## src/rtl/conv_pass_sequencer.sv

```systemverilog
// Drives a filter CPU through a requested number of back-to-back 5x5 convolution
// passes, chaining each pass's output size into the next and reporting the outcome.
module conv_pass_sequencer #(
  parameter int DIM_W   = 17,
  parameter int PASS_W  = 4,
  parameter int KSIZE   = 5,
  parameter int RST_CYC = 2,
  parameter int TMO_W   = 24
) (
  input  logic              clk,
  input  logic              reset,
  input  logic              start,
  input  logic [DIM_W-1:0]  img_row,
  input  logic [DIM_W-1:0]  img_column,
  input  logic [PASS_W-1:0] num_pass,
  input  logic              cpu_end,
  input  logic [DIM_W-1:0]  cpu_next_row,
  input  logic [DIM_W-1:0]  cpu_next_column,
  output logic              cpu_rst_n,
  output logic [DIM_W-1:0]  cpu_row,
  output logic [DIM_W-1:0]  cpu_column,
  output logic              busy,
  output logic              done,
  output logic              err,
  output logic [1:0]        err_code,
  output logic [PASS_W-1:0] pass_cnt,
  output logic [DIM_W-1:0]  final_row,
  output logic [DIM_W-1:0]  final_column
);

  localparam int               RC_W     = $clog2(RST_CYC + 1);
  localparam logic [DIM_W-1:0] KMIN     = DIM_W'(KSIZE);
  localparam logic [1:0]       CODE_DIM = 2'd1;
  localparam logic [1:0]       CODE_TMO = 2'd2;

  typedef enum logic [2:0] {
    S_IDLE, S_CHK, S_RST, S_ARM, S_RUN, S_DONE, S_ERR
  } state_t;

  state_t              state, state_next;
  logic [RC_W-1:0]     rst_cnt;
  logic [TMO_W-1:0]    tmo_cnt;
  logic [PASS_W-1:0]   pass_target;
  logic                cpu_rst_n_next;
  logic                capture, complete, err_load;
  logic [1:0]          err_val;
  logic                tmo_hit;

  assign tmo_hit = &tmo_cnt;

  // NOTE: sequential state uses non-blocking assignments so every register
  // samples pre-edge values regardless of block ordering.
  always_ff @(posedge clk or negedge reset) begin
    if (!reset) begin
      state     <= S_IDLE;
      cpu_rst_n <= 1'b0;
    end else begin
      state     <= state_next;
      cpu_rst_n <= cpu_rst_n_next;
    end
  end

  // NOTE: every signal written here gets a default first, so no path can
  // leave one unassigned and infer a latch.
  always_comb begin
    state_next     = state;
    cpu_rst_n_next = cpu_rst_n;
    capture        = 1'b0;
    complete       = 1'b0;
    err_load       = 1'b0;
    err_val        = 2'd0;
    case (state)
      S_IDLE: begin
        if (start) begin
          capture    = 1'b1;
          state_next = S_CHK;
        end
      end
      S_CHK: begin
        if (pass_cnt == pass_target) begin
          state_next = S_DONE;
        end else if (cpu_row < KMIN || cpu_column < KMIN) begin
          err_load       = 1'b1;
          err_val        = CODE_DIM;
          cpu_rst_n_next = 1'b0;
          state_next     = S_ERR;
        end else begin
          state_next = S_RST;
        end
      end
      S_RST: begin
        // Release lands on the same edge that moves to ARM.
        if (rst_cnt == RC_W'(RST_CYC)) begin
          cpu_rst_n_next = 1'b1;
          state_next     = S_ARM;
        end else begin
          cpu_rst_n_next = 1'b0;
        end
      end
      S_ARM: begin
        if (tmo_hit) begin
          err_load       = 1'b1;
          err_val        = CODE_TMO;
          cpu_rst_n_next = 1'b0;
          state_next     = S_ERR;
        end else if (!cpu_end) begin
          state_next = S_RUN;
        end
      end
      S_RUN: begin
        if (tmo_hit) begin
          err_load       = 1'b1;
          err_val        = CODE_TMO;
          cpu_rst_n_next = 1'b0;
          state_next     = S_ERR;
        end else if (cpu_end) begin
          complete   = 1'b1;
          state_next = S_CHK;
        end
      end
      S_DONE:  state_next = S_IDLE;
      S_ERR:   state_next = S_IDLE;
      default: state_next = S_IDLE;
    endcase
  end

  always_ff @(posedge clk or negedge reset) begin
    if (!reset) begin
      rst_cnt      <= '0;
      tmo_cnt      <= '0;
      pass_target  <= '0;
      pass_cnt     <= '0;
      cpu_row      <= '0;
      cpu_column   <= '0;
      final_row    <= '0;
      final_column <= '0;
      err_code     <= 2'd0;
    end else begin
      rst_cnt <= (state == S_RST) ? rst_cnt + 1'b1 : '0;
      tmo_cnt <= (state == S_ARM || state == S_RUN) ? tmo_cnt + 1'b1 : '0;
      if (capture) begin
        pass_target  <= num_pass;
        pass_cnt     <= '0;
        cpu_row      <= img_row;
        cpu_column   <= img_column;
        final_row    <= img_row;
        final_column <= img_column;
        err_code     <= 2'd0;
      end
      if (complete) begin
        pass_cnt     <= pass_cnt + 1'b1;
        cpu_row      <= cpu_next_row;
        cpu_column   <= cpu_next_column;
        final_row    <= cpu_next_row;
        final_column <= cpu_next_column;
      end
      if (err_load) begin
        err_code <= err_val;
      end
    end
  end

  assign busy = state inside {S_CHK, S_RST, S_ARM, S_RUN};
  assign done = (state == S_DONE);
  assign err  = (state == S_ERR);

endmodule

```

## config.mk

```make
export PLATFORM = asap7
export DESIGN_NAME = conv_pass_sequencer
export DESIGN_NICKNAME = d
export VERILOG_FILES = /design/src/rtl/conv_pass_sequencer.sv
export SDC_FILE = /design/constraint.sdc
export NUM_CORES = 1
export LEC_CHECK = 0
export BUFFER_PORTS_ARGS = -buffer_cell BUFx3_ASAP7_75t_R
export CAP_MARGIN = 10
export CORE_MARGIN = 2.5
export CORE_UTILIZATION = 56
export CORNER = WC
export CTS_CLUSTER_DIAMETER = 40
export DETAILED_ROUTE_END_ITERATION = 8
export GPL_ROUTABILITY_DRIVEN = 0
export GPL_TIMING_DRIVEN = 0
export HOLD_SLACK_MARGIN = 10.0
export PLACE_DENSITY = 0.87
export SETUP_SLACK_MARGIN = 20.0
export SYNTH_ARGS = -nofsm -noshare
export SYNTH_HDL_FRONTEND = slang
export SYNTH_SLANG_ARGS = --single-unit
```

## constraint.sdc

```tcl
# times in ps, capacitances in fF
create_clock -name clk -period 1430 [get_ports clk]
set_input_delay 286 -clock clk [delete_from_list [all_inputs] [get_ports clk]]
set_output_delay 286 -clock clk [all_outputs]
set_load 3 [all_outputs]
```

## asap7_excerpts/config.mk

```make
# Excerpt of asap7/config.mk
# A value set with ?= is a default, which the design's own settings replace.
export DONT_USE_CELLS          = *x1p*_ASAP7* *xp*_ASAP7*
export DONT_USE_CELLS          += SDF* ICG*
export PLACE_DENSITY ?= 0.60
export MIN_ROUTING_LAYER       ?= M2
export MIN_CLK_ROUTING_LAYER   ?= M4
export MAX_ROUTING_LAYER       ?= M7
```

## asap7_excerpts/tech.lef

```lef
# Excerpt of asap7/lef/asap7_tech_1x_201209.lef
LAYER M2
  TYPE ROUTING ;
  DIRECTION HORIZONTAL ;
  WIDTH 0.018 ;
  PITCH 0.045 0.036 ;
END M2
LAYER M3
  TYPE ROUTING ;
  DIRECTION VERTICAL ;
  PITCH 0.036 ;
  WIDTH 0.018 ;
END M3
LAYER M4
  TYPE ROUTING ;
  DIRECTION HORIZONTAL ;
  PITCH 0.048 ;
  WIDTH 0.024 ;
END M4
LAYER M5
  TYPE ROUTING ;
  DIRECTION VERTICAL ;
  PITCH 0.048 ;
  WIDTH 0.024 ;
END M5
LAYER M6
  TYPE ROUTING ;
  DIRECTION HORIZONTAL ;
  PITCH 0.064 ;
  WIDTH 0.032 ;
END M6
LAYER M7
  TYPE ROUTING ;
  DIRECTION VERTICAL ;
  PITCH 0.064 ;
  WIDTH 0.032 ;
  TYPE ROUTING ;
  DIRECTION VERTICAL ;
END M7
# Excerpt of asap7/lef/asap7sc7p5t_28_R_1x_220121a.lef
SITE asap7sc7p5t
  CLASS CORE ;
  SIZE 0.054 BY 0.270 ;
END asap7sc7p5t
```

## asap7_excerpts/setRC.tcl

```tcl
# Excerpt of asap7/setRC.tcl
# kohm/um and fF/um, for estimates until the routed wires are extracted.
set_layer_rc -layer M2 -resistance 4.62311E-02 -capacitance 1.84542E-01
set_layer_rc -layer M3 -resistance 3.63251E-02 -capacitance 1.53955E-01
set_layer_rc -layer M4 -resistance 2.03083E-02 -capacitance 1.89434E-01
set_layer_rc -layer M5 -resistance 1.93005E-02 -capacitance 1.71593E-01
set_layer_rc -layer M6 -resistance 1.18619E-02 -capacitance 1.76146E-01
set_layer_rc -layer M7 -resistance 1.25311E-02 -capacitance 1.47030E-01
set_wire_rc -signal -resistance 3.23151E-02 -capacitance 1.73323E-01
set_wire_rc -clock -resistance 5.13971E-02 -capacitance 1.44549E-01
```

## asap7_excerpts/cells.lib

```liberty
/* Parts of the Liberty data used for synthesis and timing (excerpt, values as in the source).
   Cells: for some kinds of gate, the type with the most total area after synthesis of run 1. It
   also covers part of the worst setup path after layout of run 1. Some of that path's arcs have
   their delay table, with only the index points near the path's slews and loads. All files have the
   units and conditions of the first. Other cells, attributes and tables are omitted. */
/* asap7/lib/NLDM/asap7sc7p5t_AO_RVT_SS_nldm_211120.lib.gz */
library (asap7sc7p5t_AO_RVT_SS_nldm_211120) {
  delay_model : table_lookup;
  capacitive_load_unit (1,ff);
  leakage_power_unit : "1pW";
  time_unit : "1ps";
  voltage_unit : "1V";
  nom_temperature : 100;
  nom_voltage : 0.63;
  operating_conditions (PVT_0P63V_100C) {
    process : 1;
    temperature : 100;
    voltage : 0.63;
  }
  cell (AO221x1_ASAP7_75t_R) {
    area : 0.1458;
    leakage_power () {
      value : 1552.65;
    }
    pin (Y) {
      direction : output;
      function : "(A1 * A2) + (B1 * B2) + (C)";
      max_capacitance : 46.08;
    }
    pin (A1) {
      direction : input;
      capacitance : 0.437155;
      rise_capacitance : 0.434319;
      fall_capacitance : 0.437155;
    }
    pin (A2) {
      direction : input;
      capacitance : 0.404668;
      rise_capacitance : 0.403759;
      fall_capacitance : 0.404668;
    }
    pin (B1) {
      direction : input;
      capacitance : 0.483656;
      rise_capacitance : 0.483545;
      fall_capacitance : 0.483656;
    }
    pin (B2) {
      direction : input;
      capacitance : 0.451061;
      rise_capacitance : 0.451061;
      fall_capacitance : 0.44697;
    }
    pin (C) {
      direction : input;
      capacitance : 0.447895;
      rise_capacitance : 0.443705;
      fall_capacitance : 0.447895;
    }
  }
}
/* asap7/lib/NLDM/asap7sc7p5t_INVBUF_RVT_SS_nldm_220122.lib.gz */
library (asap7sc7p5t_INVBUF_RVT_SS_nldm_211120) {
  lu_table_template (delay_template_7x7_x1) {
    variable_1 : input_net_transition;
    variable_2 : total_output_net_capacitance;
  }
  cell (BUFx2_ASAP7_75t_R) {
    area : 0.0729;
    leakage_power () {
      value : 1885.9;
    }
    pin (Y) {
      direction : output;
      function : "A";
      max_capacitance : 92.16;
      timing () {
        related_pin : "A";
        timing_sense : positive_unate;
        timing_type : combinational;
        cell_rise (delay_template_7x7_x1) {
          index_1 ("20, 40, 80");
          index_2 ("5.76, 11.52");
          values ( \
            "44.8399, 63.53", \
            "51.6744, 70.2806", \
            "62.1418, 80.8792" \
          );
        }
      }
    }
    pin (A) {
      direction : input;
      capacitance : 0.5065;
      rise_capacitance : 0.5065;
      fall_capacitance : 0.506375;
    }
  }
  cell (BUFx3_ASAP7_75t_R) {
    area : 0.08748;
    pin (Y) {
      direction : output;
      function : "A";
      max_capacitance : 92.16;
      timing () {
        related_pin : "A";
        timing_sense : positive_unate;
        timing_type : combinational;
        cell_rise (delay_template_7x7_x1) {
          index_1 ("20, 40");
          index_2 ("2.88, 5.76, 11.52");
          values ( \
            "30.8771, 37.5719, 50.2205", \
            "37.6256, 44.2903, 56.9299" \
          );
        }
      }
    }
    pin (A) {
      direction : input;
      capacitance : 0.587707;
      rise_capacitance : 0.587656;
      fall_capacitance : 0.587707;
    }
  }
  cell (INVx1_ASAP7_75t_R) {
    area : 0.04374;
    pin (Y) {
      direction : output;
      function : "!A";
      max_capacitance : 46.08;
      timing () {
        related_pin : "A";
        timing_sense : negative_unate;
        timing_type : combinational;
        cell_fall (delay_template_7x7_x1) {
          index_1 ("40, 80");
          index_2 ("2.88, 5.76");
          values ( \
            "31.9242, 45.8725", \
            "44.0278, 61.344" \
          );
        }
      }
    }
    pin (A) {
      direction : input;
      capacitance : 0.578766;
      rise_capacitance : 0.578766;
      fall_capacitance : 0.578112;
    }
  }
}
/* asap7/lib/NLDM/asap7sc7p5t_OA_RVT_SS_nldm_211120.lib.gz */
library (asap7sc7p5t_OA_RVT_SS_nldm_211120) {
  cell (OA21x2_ASAP7_75t_R) {
    area : 0.10206;
    leakage_power () {
      value : 2495.68;
    }
    pin (Y) {
      direction : output;
      function : "(A1 * B) + (A2 * B)";
      max_capacitance : 92.16;
    }
    pin (A1) {
      direction : input;
      capacitance : 0.513005;
      rise_capacitance : 0.508331;
      fall_capacitance : 0.513005;
    }
    pin (A2) {
      direction : input;
      capacitance : 0.542924;
      rise_capacitance : 0.542924;
      fall_capacitance : 0.542145;
    }
    pin (B) {
      direction : input;
      capacitance : 0.531608;
      rise_capacitance : 0.531608;
      fall_capacitance : 0.525547;
    }
  }
}
/* asap7/lib/NLDM/asap7sc7p5t_SEQ_RVT_SS_nldm_220123.lib */
library (asap7sc7p5t_SEQ_RVT_SS_nldm_220123) {
  lu_table_template (delay_template_7x7) {
    variable_1 : input_net_transition;
    variable_2 : total_output_net_capacitance;
  }
  cell (DFFASRHQNx1_ASAP7_75t_R) {
    area : 0.37908;
    leakage_power () {
      value : 4004.39;
    }
    pin (QN) {
      direction : output;
      function : "IQN";
      max_capacitance : 46.08;
      timing () {
        related_pin : "CLK";
        timing_sense : non_unate;
        timing_type : rising_edge;
        cell_rise (delay_template_7x7) {
          index_1 ("20, 40, 80");
          index_2 ("0.72, 1.44, 2.88");
          values ( \
            "80.9714, 89.1247, 102.605", \
            "87.9139, 96.0466, 109.524", \
            "98.813, 106.946, 120.426" \
          );
        }
      }
    }
    pin (CLK) {
      direction : input;
      capacitance : 0.433982;
      rise_capacitance : 0.433982;
      fall_capacitance : 0.433396;
    }
    pin (D) {
      direction : input;
      capacitance : 0.527811;
      rise_capacitance : 0.527811;
      fall_capacitance : 0.521693;
    }
    pin (RESETN) {
      direction : input;
      capacitance : 0.704025;
      rise_capacitance : 0.704025;
      fall_capacitance : 0.701066;
    }
    pin (SETN) {
      direction : input;
      capacitance : 1.02641;
      rise_capacitance : 1.02641;
      fall_capacitance : 1.0259;
    }
    ff (IQN,IQNN) {
      clear : "!SETN";
      clocked_on : "CLK";
      next_state : "!D";
      preset : "!RESETN";
    }
  }
}
/* asap7/lib/NLDM/asap7sc7p5t_SIMPLE_RVT_SS_nldm_211120.lib.gz */
library (asap7sc7p5t_SIMPLE_RVT_SS_nldm_211120) {
  lu_table_template (delay_template_7x7_x1) {
    variable_1 : input_net_transition;
    variable_2 : total_output_net_capacitance;
  }
  cell (AND2x2_ASAP7_75t_R) {
    area : 0.08748;
    leakage_power () {
      value : 2258.46;
    }
    pin (Y) {
      direction : output;
      function : "(A * B)";
      max_capacitance : 92.16;
    }
    pin (A) {
      direction : input;
      capacitance : 0.447496;
      rise_capacitance : 0.447496;
      fall_capacitance : 0.437154;
    }
    pin (B) {
      direction : input;
      capacitance : 0.490388;
      rise_capacitance : 0.489888;
      fall_capacitance : 0.490388;
    }
  }
  cell (NAND2x1_ASAP7_75t_R) {
    area : 0.08748;
    pin (Y) {
      direction : output;
      function : "(!A) + (!B)";
      max_capacitance : 46.08;
      timing () {
        related_pin : "A";
        timing_sense : negative_unate;
        timing_type : combinational;
        cell_rise (delay_template_7x7_x1) {
          index_1 ("40, 80");
          index_2 ("0.72, 1.44, 2.88");
          values ( \
            "27.0473, 32.5429, 42.1174", \
            "36.5192, 44.0199, 56.3233" \
          );
        }
      }
    }
    pin (A) {
      direction : input;
      capacitance : 0.924899;
      rise_capacitance : 0.924899;
      fall_capacitance : 0.89242;
    }
    pin (B) {
      direction : input;
      capacitance : 0.924444;
      rise_capacitance : 0.924352;
      fall_capacitance : 0.924444;
    }
  }
  cell (OR3x1_ASAP7_75t_R) {
    area : 0.08748;
    pin (Y) {
      direction : output;
      function : "(A) + (B) + (C)";
      max_capacitance : 46.08;
      timing () {
        related_pin : "A";
        timing_sense : positive_unate;
        timing_type : combinational;
        cell_fall (delay_template_7x7_x1) {
          index_1 ("40, 80");
          index_2 ("1.44, 2.88, 5.76");
          values ( \
            "54.2611, 63.2867, 78.7947", \
            "64.1409, 73.3708, 89.0467" \
          );
        }
      }
    }
    pin (A) {
      direction : input;
      capacitance : 0.549179;
      rise_capacitance : 0.549179;
      fall_capacitance : 0.548439;
    }
    pin (B) {
      direction : input;
      capacitance : 0.510903;
      rise_capacitance : 0.504309;
      fall_capacitance : 0.510903;
    }
    pin (C) {
      direction : input;
      capacitance : 0.511424;
      rise_capacitance : 0.50249;
      fall_capacitance : 0.511424;
    }
  }
}
```

The excerpt's cells in the synthesized netlist of run 1 --
Cells by type:
- DFFASRHQNx1 | count 74, area 28.052 um2
- AO221x1 | count 36, area 5.249 um2
- AND2x2 | count 49, area 4.287 um2
- OA21x2 | count 38, area 3.878 um2
- BUFx2 | count 53, area 3.864 um2
- INVx1 | count 47, area 2.056 um2
- NAND2x1 | count 17, area 1.487 um2
- OR3x1 | count 14, area 1.225 um2
- BUFx3 | count 3, area 0.262 um2
- other types (21) | count 105, area 11.372 um2
- total | count 436, area 61.732 um2

Slew, load and delay along the final worst setup path of run 1 --
Loads are pin plus wire capacitance. Wire resistance can move a delay away from a plain table lookup.
Start of the path: kind register to output, launch clock arrival 95.5 ps
Arc by arc:
- DFFASRHQNx1 | pins CLK to QN, edges rise to rise, wire delay to the input 0.0 ps, slew at the input 54.1 ps, output load 0.57 fF, cell delay 90.0 ps, arrival at the output 185.5 ps
- BUFx2 | pins A to Y, edges rise to rise, wire delay to the input 0.0 ps, slew at the input 26.8 ps, output load 7.48 fF, cell delay 52.3 ps, arrival at the output 237.9 ps
- INVx1 | pins A to Y, edges rise to fall, wire delay to the input 1.1 ps, slew at the input 61.0 ps, output load 3.79 fF, cell delay 43.1 ps, arrival at the output 282.0 ps
- OR3x1 | pins A to Y, edges fall to fall, wire delay to the input 0.2 ps, slew at the input 51.7 ps, output load 2.76 fF, cell delay 65.4 ps, arrival at the output 347.6 ps
- NAND2x1 | pins A to Y, edges fall to rise, wire delay to the input 0.1 ps, slew at the input 40.3 ps, output load 0.62 fF, cell delay 26.3 ps, arrival at the output 374.1 ps
- BUFx3 | pins A to Y, edges rise to rise, wire delay to the input 0.0 ps, slew at the input 25.9 ps, output load 3.35 fF, cell delay 33.8 ps, arrival at the output 407.9 ps
At the end point: data arrival time 408.4 ps, data required time 1144.0 ps, path slack 735.6 ps

==> reports/metrics.csv, run 1 <==
stage,metric,value,unit
pwr,pwr/cell area,3340,mW/mm^2
sta,setup_tns,0,ps
die,Initial Util,57.7,%
synth,async set or reset register ratio after synthesis,100,%
worst_setup_path,RR Startpoint,tmo_cnt[13],
worst_setup_path,Worst Path Required,1144,ps
clock_tree,# hold bufs at CTS,0,
global_routing,GR Layer Usage M2,15.6,%
min_path,hold crit path type,reg -> reg,
drt,vias per cell,6.83,
drt,ANT nets after route,0,
worst_setup_path,crit path from,state[1],
synth,Netlist cell types,30,
sta,Relative slew margins,61.4,%
sta,Final Max Tran Viols,0,
worst_setup_path,Reg2Reg Depth,8,
sta,Final Cycle Share,48.6,%
global_routing,total congestion overflow,0,
synth,Post-Synthesis Cells,436,
sta,Final setup viols,0,
worst_setup_path,critical path data arrival time,408,ps
placement,Setup WS pre-CTS,817,ps
die,CORE AREA,107,um^2
synth,Synth Flop Type,DFFASRHQNx1,
die,Ports,154,
die,die height,15.5,um
worst_setup_path,critical path type,reg -> out,
layout,fillcell total,562,
run_status,status,"complete, no violations",
synth,YS warnings,1,
global_routing,GRT M4 Usage,4.21,%
clock_tree,CTS tree,built,
worst_setup_path,"slowest stage delay, CP",90,ps
worst_setup_path,Worst setup SP type,register,
synth,"Seq/Total Area, Yosys",45.4,%
clock_tree,Max Root-Sink Buffers,2,
synth,Avg Synthesized Cell Area,0.142,um^2
pwr,VDD IR-drop max,1.72,mV
worst_setup_path,R2R setup slack,852,ps
global_routing,GRT Util Overall,8.34,%
job,max_cap viols,0,
sta,Final WS setup,736,ps
worst_setup_path,"Max FO, Critical Path",10,
clock_tree,clock buffer count from CTS,9,
worst_setup_path,Critical Path End Type,output port,
sta,clk_skew,10.4,ps
sta,final hold violation count,0,
layout,Final nets,751,
global_routing,number of global-route vias before repair,4934,
clock_tree,H-Tree Depth,3,
drt,routed len/inst,2.27,um
drt,drt first pass iters,5,
die,Rows,38,
drt,via count,5166,
drt,final WL,1710,um
global_routing,global-route wire length before repair,2580,um
placement,dpl cell area,81.2,um^2
synth,synthesized cell area,61.7,um^2
sta,fmax,1440,MHz
clock_tree,worst skew pair latency,97,ps
clock_tree,clk slew on worst S/H paths,54,ps
drt,Remaining DRCs,0,
drt,1st-iter DRT viols,171,
synth,synthesized flop and latch total,74,
die,full die area,240,um^2
layout,antenna diode count,0,
clock_tree,post-CTS resize count,0,
worst_setup_path,crit-path cells,BUFx2 > INVx1 > OR3x1 > NAND2x1 > BUFx3,
sta,Slew @ Worst Pin,124,ps
placement,PortBufs,153,
clock_tree,CTS root buf,BUFx2,
placement,hpwl dp,1430,um
layout,post-route cell area,82.5,um^2
layout,share of layout cells above drive strength 1,50.6,%
worst_setup_path,Worst R2R End,final_column[8],
global_routing,GR Util M3,16.1,%
global_routing,most used routing layer,M3,
synth,largest area contributor in the netlist,DFFASRHQNx1,
layout,Layout area overhead,33.6,%
die,Die Wd,15.5,um
worst_setup_path,critical path endpoint,busy,
synth,top-area cell type share of the netlist area,45.4,%
clock_tree,post-CTS setup buffer count,0,
global_routing,largest net degree at the start of global routing,32,
sta,RSZ-0062 raised after global routing,false,
sta,minimum clock period,694,ps
synth,ranking of synthesized cells by area,"DFFASRHQNx1 45%, AO221x1 8.5%, AND2x2 6.9%",
worst_setup_path,CP max stage cell,DFFASRHQNx1,
pwr,Lkg Pwr,895,nW
clock_tree,CTS sink count,74,
[sequential cells by signal, summed over array words and instances (netlist names)]
register      count
err_code          2
final_column     17
rst_cnt           2
pass_cnt          4
tmo_cnt          24
cpu_rst_n         1
final_row        17
state             3
pass_target       4
[worst max-delay path: cells and delay by family, from the launching register on]
family        cells  cell delay (ps)
buf+inv           3              129
simple gates      2               92
flops             1               90
[layer usage]
layer	part of all wire [%]	vias up	routed length, um
M2	30	2741	518
M6	0	0	0
M7	0	-	0
M3	46	440	791
M5	9.7	0	166
M1	-	1875	-
M4	14	110	237
[worst min path at each step]
stage / startpoint / end / slack, ps / cells past startpoint
floorplan: tmo_cnt[10] / tmo_cnt[10] / 98 / 2
global placement: tmo_cnt[20] / tmo_cnt[20] / 102 / 2
CTS: tmo_cnt[20] / tmo_cnt[20] / 101 / 2
detailed placement: tmo_cnt[20] / tmo_cnt[20] / 102 / 2
finish: tmo_cnt[20] / tmo_cnt[20] / 102 / 2
global route: tmo_cnt[13] / tmo_cnt[13] / 106 / 1
[logic make-up after synthesis]
| logic type | synth area share [%] |
|---|---|
| AOI/OAI and AO/OA | 20.5 |
| xor gates and xnor gates | 3.12 |
| buffers and inverters | 10.7 |
| DFF | 45.4 |
| other | 0.0709 |
| and+or+nand+nor | 20.2 |
[layout by cell type, fill, tap and decap left out, drive strengths merged]
cell type  instances
BUF              225
OA21              38
AO221             36
XNOR2              1
XOR2              11
AND2              49
DFFASRHQN         74
NOR2               7
OR4                5
NAND2             17
OAI22              1
AND3              26
AO32               2
OAI21              8
AOI211             2
NOR3               1
INV               51
AND5               4
OR3               14
TIEHI             74
AND4               2
AO21              12
OR2               10
OA211              5
AOI21              2
OR5                3
[per-stage QoR]
stage | hold WS (ps) | power (W) | cells | util, %
floorplan | 98.5 | 0.000197 | 509 | -
global placement | 102 | 0.000249 | 738 | 75.3
detailed placement | 102 | 0.000252 | 740 | 75.9
CTS | 101 | 0.000277 | 756 | 77.1
global route | 106 | 0.000286 | 756 | 77.1
finish | 102 | 0.000275 | 756 | 77.1
[cells in the mapped netlist, types with 2 or more instances]
library cell,count
AOI21x1,2
BUFx3,3
NAND2x1,17
OR2x2,10
BUFx2,53
DFFASRHQNx1,74
AO32x1,2
AOI211x1,2
OAI21x1,8
OA21x2,38
AND4x1,2
NOR2x1,7
AND3x1,26
AO221x1,36
XOR2x2,11
AO21x1,12
OR3x1,14
AND5x1,4
INVx1,47
AND2x2,49
OA211x2,5
OR5x1,3
OR4x1,4
[power by group]
group	internal, W	switching (W)	total, W
Sequential	0.0000605	0.00000955	0.0000702
Clock	0.00000894	0.0000166	0.0000255
Combinational	0.0000962	0.0000825	0.000179
Total	0.000166	0.000109	0.000275
[layout make-up]
class	instances	area (um^2)	share of cell area [%]
clock buffers	12	0.977	1.18
multi-input cells	256	27.0	32.8
plain buffers	58	4.53	5.50
well taps	76	2.22	2.69
repair buffers	155	14.0	17.0
tie cells	74	3.24	3.93
flip-flops and latches	74	28.1	34.0
clock inverters	4	0.321	0.389
inverters	47	2.06	2.49
(Power assumes the default switching activity.)
==> run 2: changes to the inputs <==
- ABC_AREA: not set -> 1
- CORE_UTILIZATION: 56 -> 55
- PLACE_DENSITY: 0.87 -> 0.83
- clock period: 1430 -> 670 ps (I/O delays scaled with it)
==> run 2 against run 1 <==
Net effect: global-route usage fell by 0.58 points; area after synthesis grew 22%; sequential power grew 130%; via count grew 5.8%; critical path depth is 2 higher; largest cell class is now multi-input combinational cells; largest power group unchanged; highest routed layer unchanged.
==> reports/metrics.csv, run 2 <==
stage,metric,value,unit
global_routing,number of global-route vias before repair,5519,
drt,final WL,1760,um
die,Rows,42,
synth,Synth Flop Type,DFFASRHQNx1,
sta,Final WS setup,46.9,ps
sta,RSZ-0062 raised after global routing,false,
synth,ranking of synthesized cells by area,"DFFASRHQNx1 37%, NAND2x1 13%, OAI21x1 13%",
layout,post-route cell area,97.1,um^2
die,die height,16.7,um
drt,WL M2,504,um
clock_tree,CTS root buf,BUFx4,
synth,YS warnings,1,
clock_tree,clock buffer count from CTS,9,
sta,Final setup viols,0,
pwr,total chip power,0.000682,W
layout,most frequent cells in the layout,"157 x BUFx3, 114 x NAND2x1, 84 x OAI21x1, 74 x DFFASRHQNx1, 74 x TIEHIx1",
pwr,pwr/cell area,7030,mW/mm^2
synth,synthesized cell area,75.5,um^2
sta,setup_tns,0,ps
layout,Top reg by flops,tmo_cnt,
min_path,hold crit path type,in -> async,
clock_tree,CTS tree,built,
sta,Final Cycle Share,93.0,%
die,CORE AREA,132,um^2
worst_setup_path,critical path type,reg -> out,
layout,top flop regs,"tmo_cnt x24, final_column x17, final_row x17",
global_routing,GRT Util Overall,7.75,%
drt,M3 wire length,814,um
sta,minimum clock period,623,ps
sta,fmax,1600,MHz
sta,final hold violation count,0,
drt,1st-iter DRT viols,129,
synth,Netlist cell types,26,
drt,wire length on M4,292,um
layout,final core occ,73.4,%
global_routing,global-route wire length before repair,2770,um
run_status,status,"complete, no violations",
placement,hpwl dp,1500,um
drt,Remaining DRCs,0,
drt,drt first pass iters,4,
synth,largest area contributor in the netlist,DFFASRHQNx1,
drt,vias per cell,6.05,
die,Ports,154,
clock_tree,CTS sink count,74,
synth,"Seq/Total Area, Yosys",37.2,%
worst_setup_path,critical path data arrival time,489,ps
drt,via count,5466,
synth,commonest cells in the netlist,"114 x NAND2x1, 84 x OAI21x1, 74 x DFFASRHQNx1",
worst_setup_path,"Max FO, Critical Path",10,
pwr,VDD IR-drop max,3.27,mV
placement,PortBufs,152,
clock_tree,# hold bufs at CTS,0,
drt,ANT nets after route,0,
layout,max reg flops,24,
synth,async set or reset register ratio after synthesis,100,%
pwr,Lkg Pwr,1020,nW
sta,Slew @ Worst Pin,163,ps
synth,Avg Synthesized Cell Area,0.132,um^2
layout,antenna diode count,0,
layout,share of layout cells above drive strength 1,37.4,%
sta,Relative slew margins,49.2,%
global_routing,largest net degree at the start of global routing,30,
clock_tree,H-Tree Depth,3,
clock_tree,clk slew on worst S/H paths,33,ps
synth,Post-Synthesis Cells,572,
worst_setup_path,Critical Path End Type,output port,
placement,Setup WS pre-CTS,79.5,ps
drt,routed len/inst,1.95,um
die,Die Wd,16.7,um
layout,Layout area overhead,28.7,%
placement,dpl cell area,95.0,um^2
layout,"most common cell after layout, fill and taps aside",BUFx3,
synth,top-area cell type share of the netlist area,37.2,%
global_routing,total congestion overflow,0,
worst_setup_path,Worst Path Required,536,ps
sta,Final Max Tran Viols,0,
layout,Final nets,892,
clock_tree,Max Root-Sink Buffers,2,
die,full die area,279,um^2
job,max_cap viols,0,
die,Initial Util,57.1,%
worst_setup_path,Worst setup SP type,register,
clock_tree,worst skew pair latency,92,ps
sta,clk_skew,6.16,ps
synth,"count leader, synth",NAND2x1,
synth,synthesized flop and latch total,74,
==> run 2: through the flow <==
step / instances / hold slack (ps)
CTS: 899 / 42.8
global route: 903 / 41.2
global placement: 881 / 87.0
floorplan: 645 / 84.3
detailed placement: 883 / 92.5
finish: 903 / 45.1
==> run 2: final timing paths <==
| path | startpoint | endpoint | slack (ps) | cells after the start |
|---|---|---|---|---|
| max reg2reg | tmo_cnt[2] | final_column[13] | 150 | 9 |
| max | state[0] | busy | 47 | 7 |
| max in group asynchronous | reset | final_column[10] | 467 | 3 |
| min in group clk | cpu_next_column[12] | final_column[12] | 64 | 3 |
| min | reset | tmo_cnt[2] | 45 | 1 |
| min reg2reg | tmo_cnt[23] | tmo_cnt[23] | 91 | 1 |
==> run 2: kinds of logic (layout without fill, tap and decap cells) <==
logic type | after synthesis | after routing | share of synthesized area [%]
buf+inv | 121 | 295 | 9.83
other cells | 1 | 74 | 0.0580
xor+xnor | 8 | 8 | 1.70
compound gates | 113 | 113 | 17.1
simple gates | 255 | 255 | 34.1
flops | 74 | 74 | 37.2
==> run 2: worst max-delay path, stage by stage, from the launching register on <==
cell and delay [ps]:
DFFASRHQNx1 109, INVx1 36, AND3x1 69, NOR2x2 34, INVx1 32, BUFx3 50
OR3x1 33, BUFx3 32
==> run 2: timing repair <==
item	CTS	global route
pin swaps	0	0
resized for setup	2	0
setup buffers	2	4
endpoints found under the setup margin	1	1
hold endpoints to repair	0	0
==> run 2: area by class of cell <==
class / instances / area [um^2]
multi-input combinational: 376 / 40.0
sequential: 74 / 28.1
inverter: 66 / 2.89
tie: 74 / 3.24
clock buffer: 12 / 1.37
buffer: 55 / 4.55
timing repair buffer: 160 / 14.4
fill: 725 / 35.2
clock inverter: 2 / 0.146
tap: 84 / 2.45
==> run 2: where the power goes <==
part	internal, W	switching, W
clock network	0.0000298	0.0000337
registers	0.000135	0.0000242
logic	0.000201	0.000258
==> run 2: per-layer routing <==
layer / global-route usage [%] / share of wire, %
M5: 4.42 / 8.3
M6: 0 / 0
M3: 14.7 / 46
M2: 13.1 / 29
M4: 6.23 / 17
M7: 0 / 0
==> run 3: changes to the inputs <==
- CORE_MARGIN: 2.5 -> 0.75
==> run 3 against run 2 <==
Net effect: clock-buffer cell count is 2 higher; cell count increased by 0.22%; worst hold slack worse by 5.4 ps; critical path type unchanged.
==> reports/metrics.csv, run 3 (synthesis gave the netlist of run 2 again) <==
stage,metric,value,unit
clock_tree,# hold bufs at CTS,0,
placement,hpwl dp,1260,um
run_status,status,"complete, no violations",
clock_tree,CTS root buf,BUFx4,
sta,setup_tns,0,ps
layout,FF/Latch Area,28.1,um^2
drt,1st-iter DRT viols,112,
die,Ports,154,
drt,drt first pass iters,3,
sta,Min Hold Slack,39.7,ps
layout,antenna diode count,0,
clock_tree,CTS tree,built,
placement,dpl cell area,95.1,um^2
sta,Final Max Tran Viols,0,
pwr,Pint,0.000374,W
sta,clk_skew,6.58,ps
layout,post-route cell area,97.5,um^2
pwr,Lkg Pwr,1020,nW
die,CORE AREA,135,um^2
clock_tree,Max Root-Sink Buffers,2,
die,die height,13.2,um
sta,Relative slew margins,49.8,%
sta,fmax,1610,MHz
die,Rows,43,
global_routing,largest net degree at the start of global routing,31,
drt,via count,5528,
drt,final WL,1520,um
die,Initial Util,55.7,%
global_routing,number of global-route vias before repair,5611,
drt,routed len/inst,1.68,um
global_routing,total congestion overflow,0,
sta,minimum clock period,621,ps
worst_setup_path,critical path data arrival time,487,ps
die,full die area,175,um^2
worst_setup_path,critical path type,reg -> out,
layout,Layout area overhead,29.1,%
drt,vias per cell,6.11,
layout,top flop regs,"tmo_cnt x24, final_column x17, final_row x17",
layout,Top reg by flops,tmo_cnt,
pwr,Clk pwr share,10.9,%
layout,max reg flops,24,
layout,"most common cell after layout, fill and taps aside",BUFx3,
drt,ANT nets after route,0,
layout,area of the multi-input gates,40.0,um^2
sta,Final Cycle Share,92.7,%
clock_tree,H-Tree Depth,3,
sta,Final WS setup,48.9,ps
pwr,P_sw,0.000315,W
worst_setup_path,"Max FO, Critical Path",10,
pwr,sw frac,45.7,%
worst_setup_path,Critical Path End Type,output port,
layout,final core occ,72.0,%
min_path,hold crit path type,in -> async,
pwr,power share of the combinational group,66.0,%
layout,Final nets,890,
sta,Final setup viols,0,
placement,Setup WS pre-CTS,82.9,ps
placement,PortBufs,152,
clock_tree,clk slew on worst S/H paths,35,ps
pwr,VDD IR-drop max,3.29,mV
worst_setup_path,Worst Path Required,536,ps
pwr,Flop pwr share,23.1,%
job,max_cap viols,0,
clock_tree,CTS sink count,74,
clock_tree,clock buffer count from CTS,9,
global_routing,GRT Util Overall,11.2,%
drt,Remaining DRCs,0,
worst_setup_path,Worst setup SP type,register,
worst_setup_path,R2R setup slack,149,ps
sta,final hold violation count,0,
clock_tree,worst skew pair latency,93,ps
sta,Slew @ Worst Pin,161,ps
layout,share of layout cells above drive strength 1,37.6,%
die,Die Wd,13.2,um
pwr,pwr/cell area,7080,mW/mm^2
global_routing,global-route wire length before repair,2560,um
layout,fillcell total,702,
layout,most frequent cells in the layout,"156 x BUFx3, 114 x NAND2x1, 84 x OAI21x1, 74 x DFFASRHQNx1, 74 x TIEHIx1",
sta,RSZ-0062 raised after global routing,false,
run 3: repair_timing:
item                       4_1_cts  5_1_grt
setup buffers                    1        3
gates resized for setup          2        2
setup endpoints to repair        1        1
pin swaps                        0        1
run 3: final timing paths:
kind | from | endpoint | cells past startpoint
hold / removal | reset | rst_cnt[1] | 1
max in group asynchronous | reset | final_column[15] | 2
setup / recovery | state[2] | busy | 7
hold reg to reg | tmo_cnt[23] | tmo_cnt[23] | 1
min in group clk | cpu_next_column[2] | final_column[2] | 3
setup reg to reg | tmo_cnt[0] | final_row[3] | 9
run 3: metrics by stage:
stage               std cells  total power (W)
floorplan                 645         0.000493
global placement          883         0.000606
detailed placement        885         0.000614
CTS                       902         0.000692
global route              905         0.000719
finish                    905         0.000690
run 3: layout make-up:
class / instances / share of cell area, %
inverters: 66 / 2.96
multi-input cells: 376 / 41.1
tie cells: 74 / 3.32
clock inverters: 2 / 0.180
well taps: 86 / 2.57
clock buffers: 14 / 1.83
plain buffers: 55 / 4.67
flip-flops and latches: 74 / 28.8
repair buffers: 158 / 14.6
run 3: metal layers:
layer | up-vias | track usage [%] | wire [um]
M4 | 89 | 5.82 | 188
M2 | 2911 | 23.8 | 516
M5 | 0 | 3.69 | 60
M1 | 2161 | - | -
M6 | 0 | 0 | 0
M7 | - | 0 | 0
M3 | 367 | 22.0 | 754
run 3: critical path: stages, from the launching register on:
cell	delay, ps
DFFASRHQNx1	108
BUFx2	44
AND3x2	37
NOR2x2	37
INVx1	35
BUFx3	49
OR3x1	49
BUFx3	34
run 3: power by group through the flow:
stage	registers (W)	logic, W	clock network [W]
after floorplan	0.000160	0.000333	0
after global placement	0.000162	0.000444	0
after detailed placement	0.000163	0.000452	0
after CTS	0.000160	0.000456	0.0000764
after global routing	0.000161	0.000477	0.0000804
final	0.000159	0.000455	0.0000755
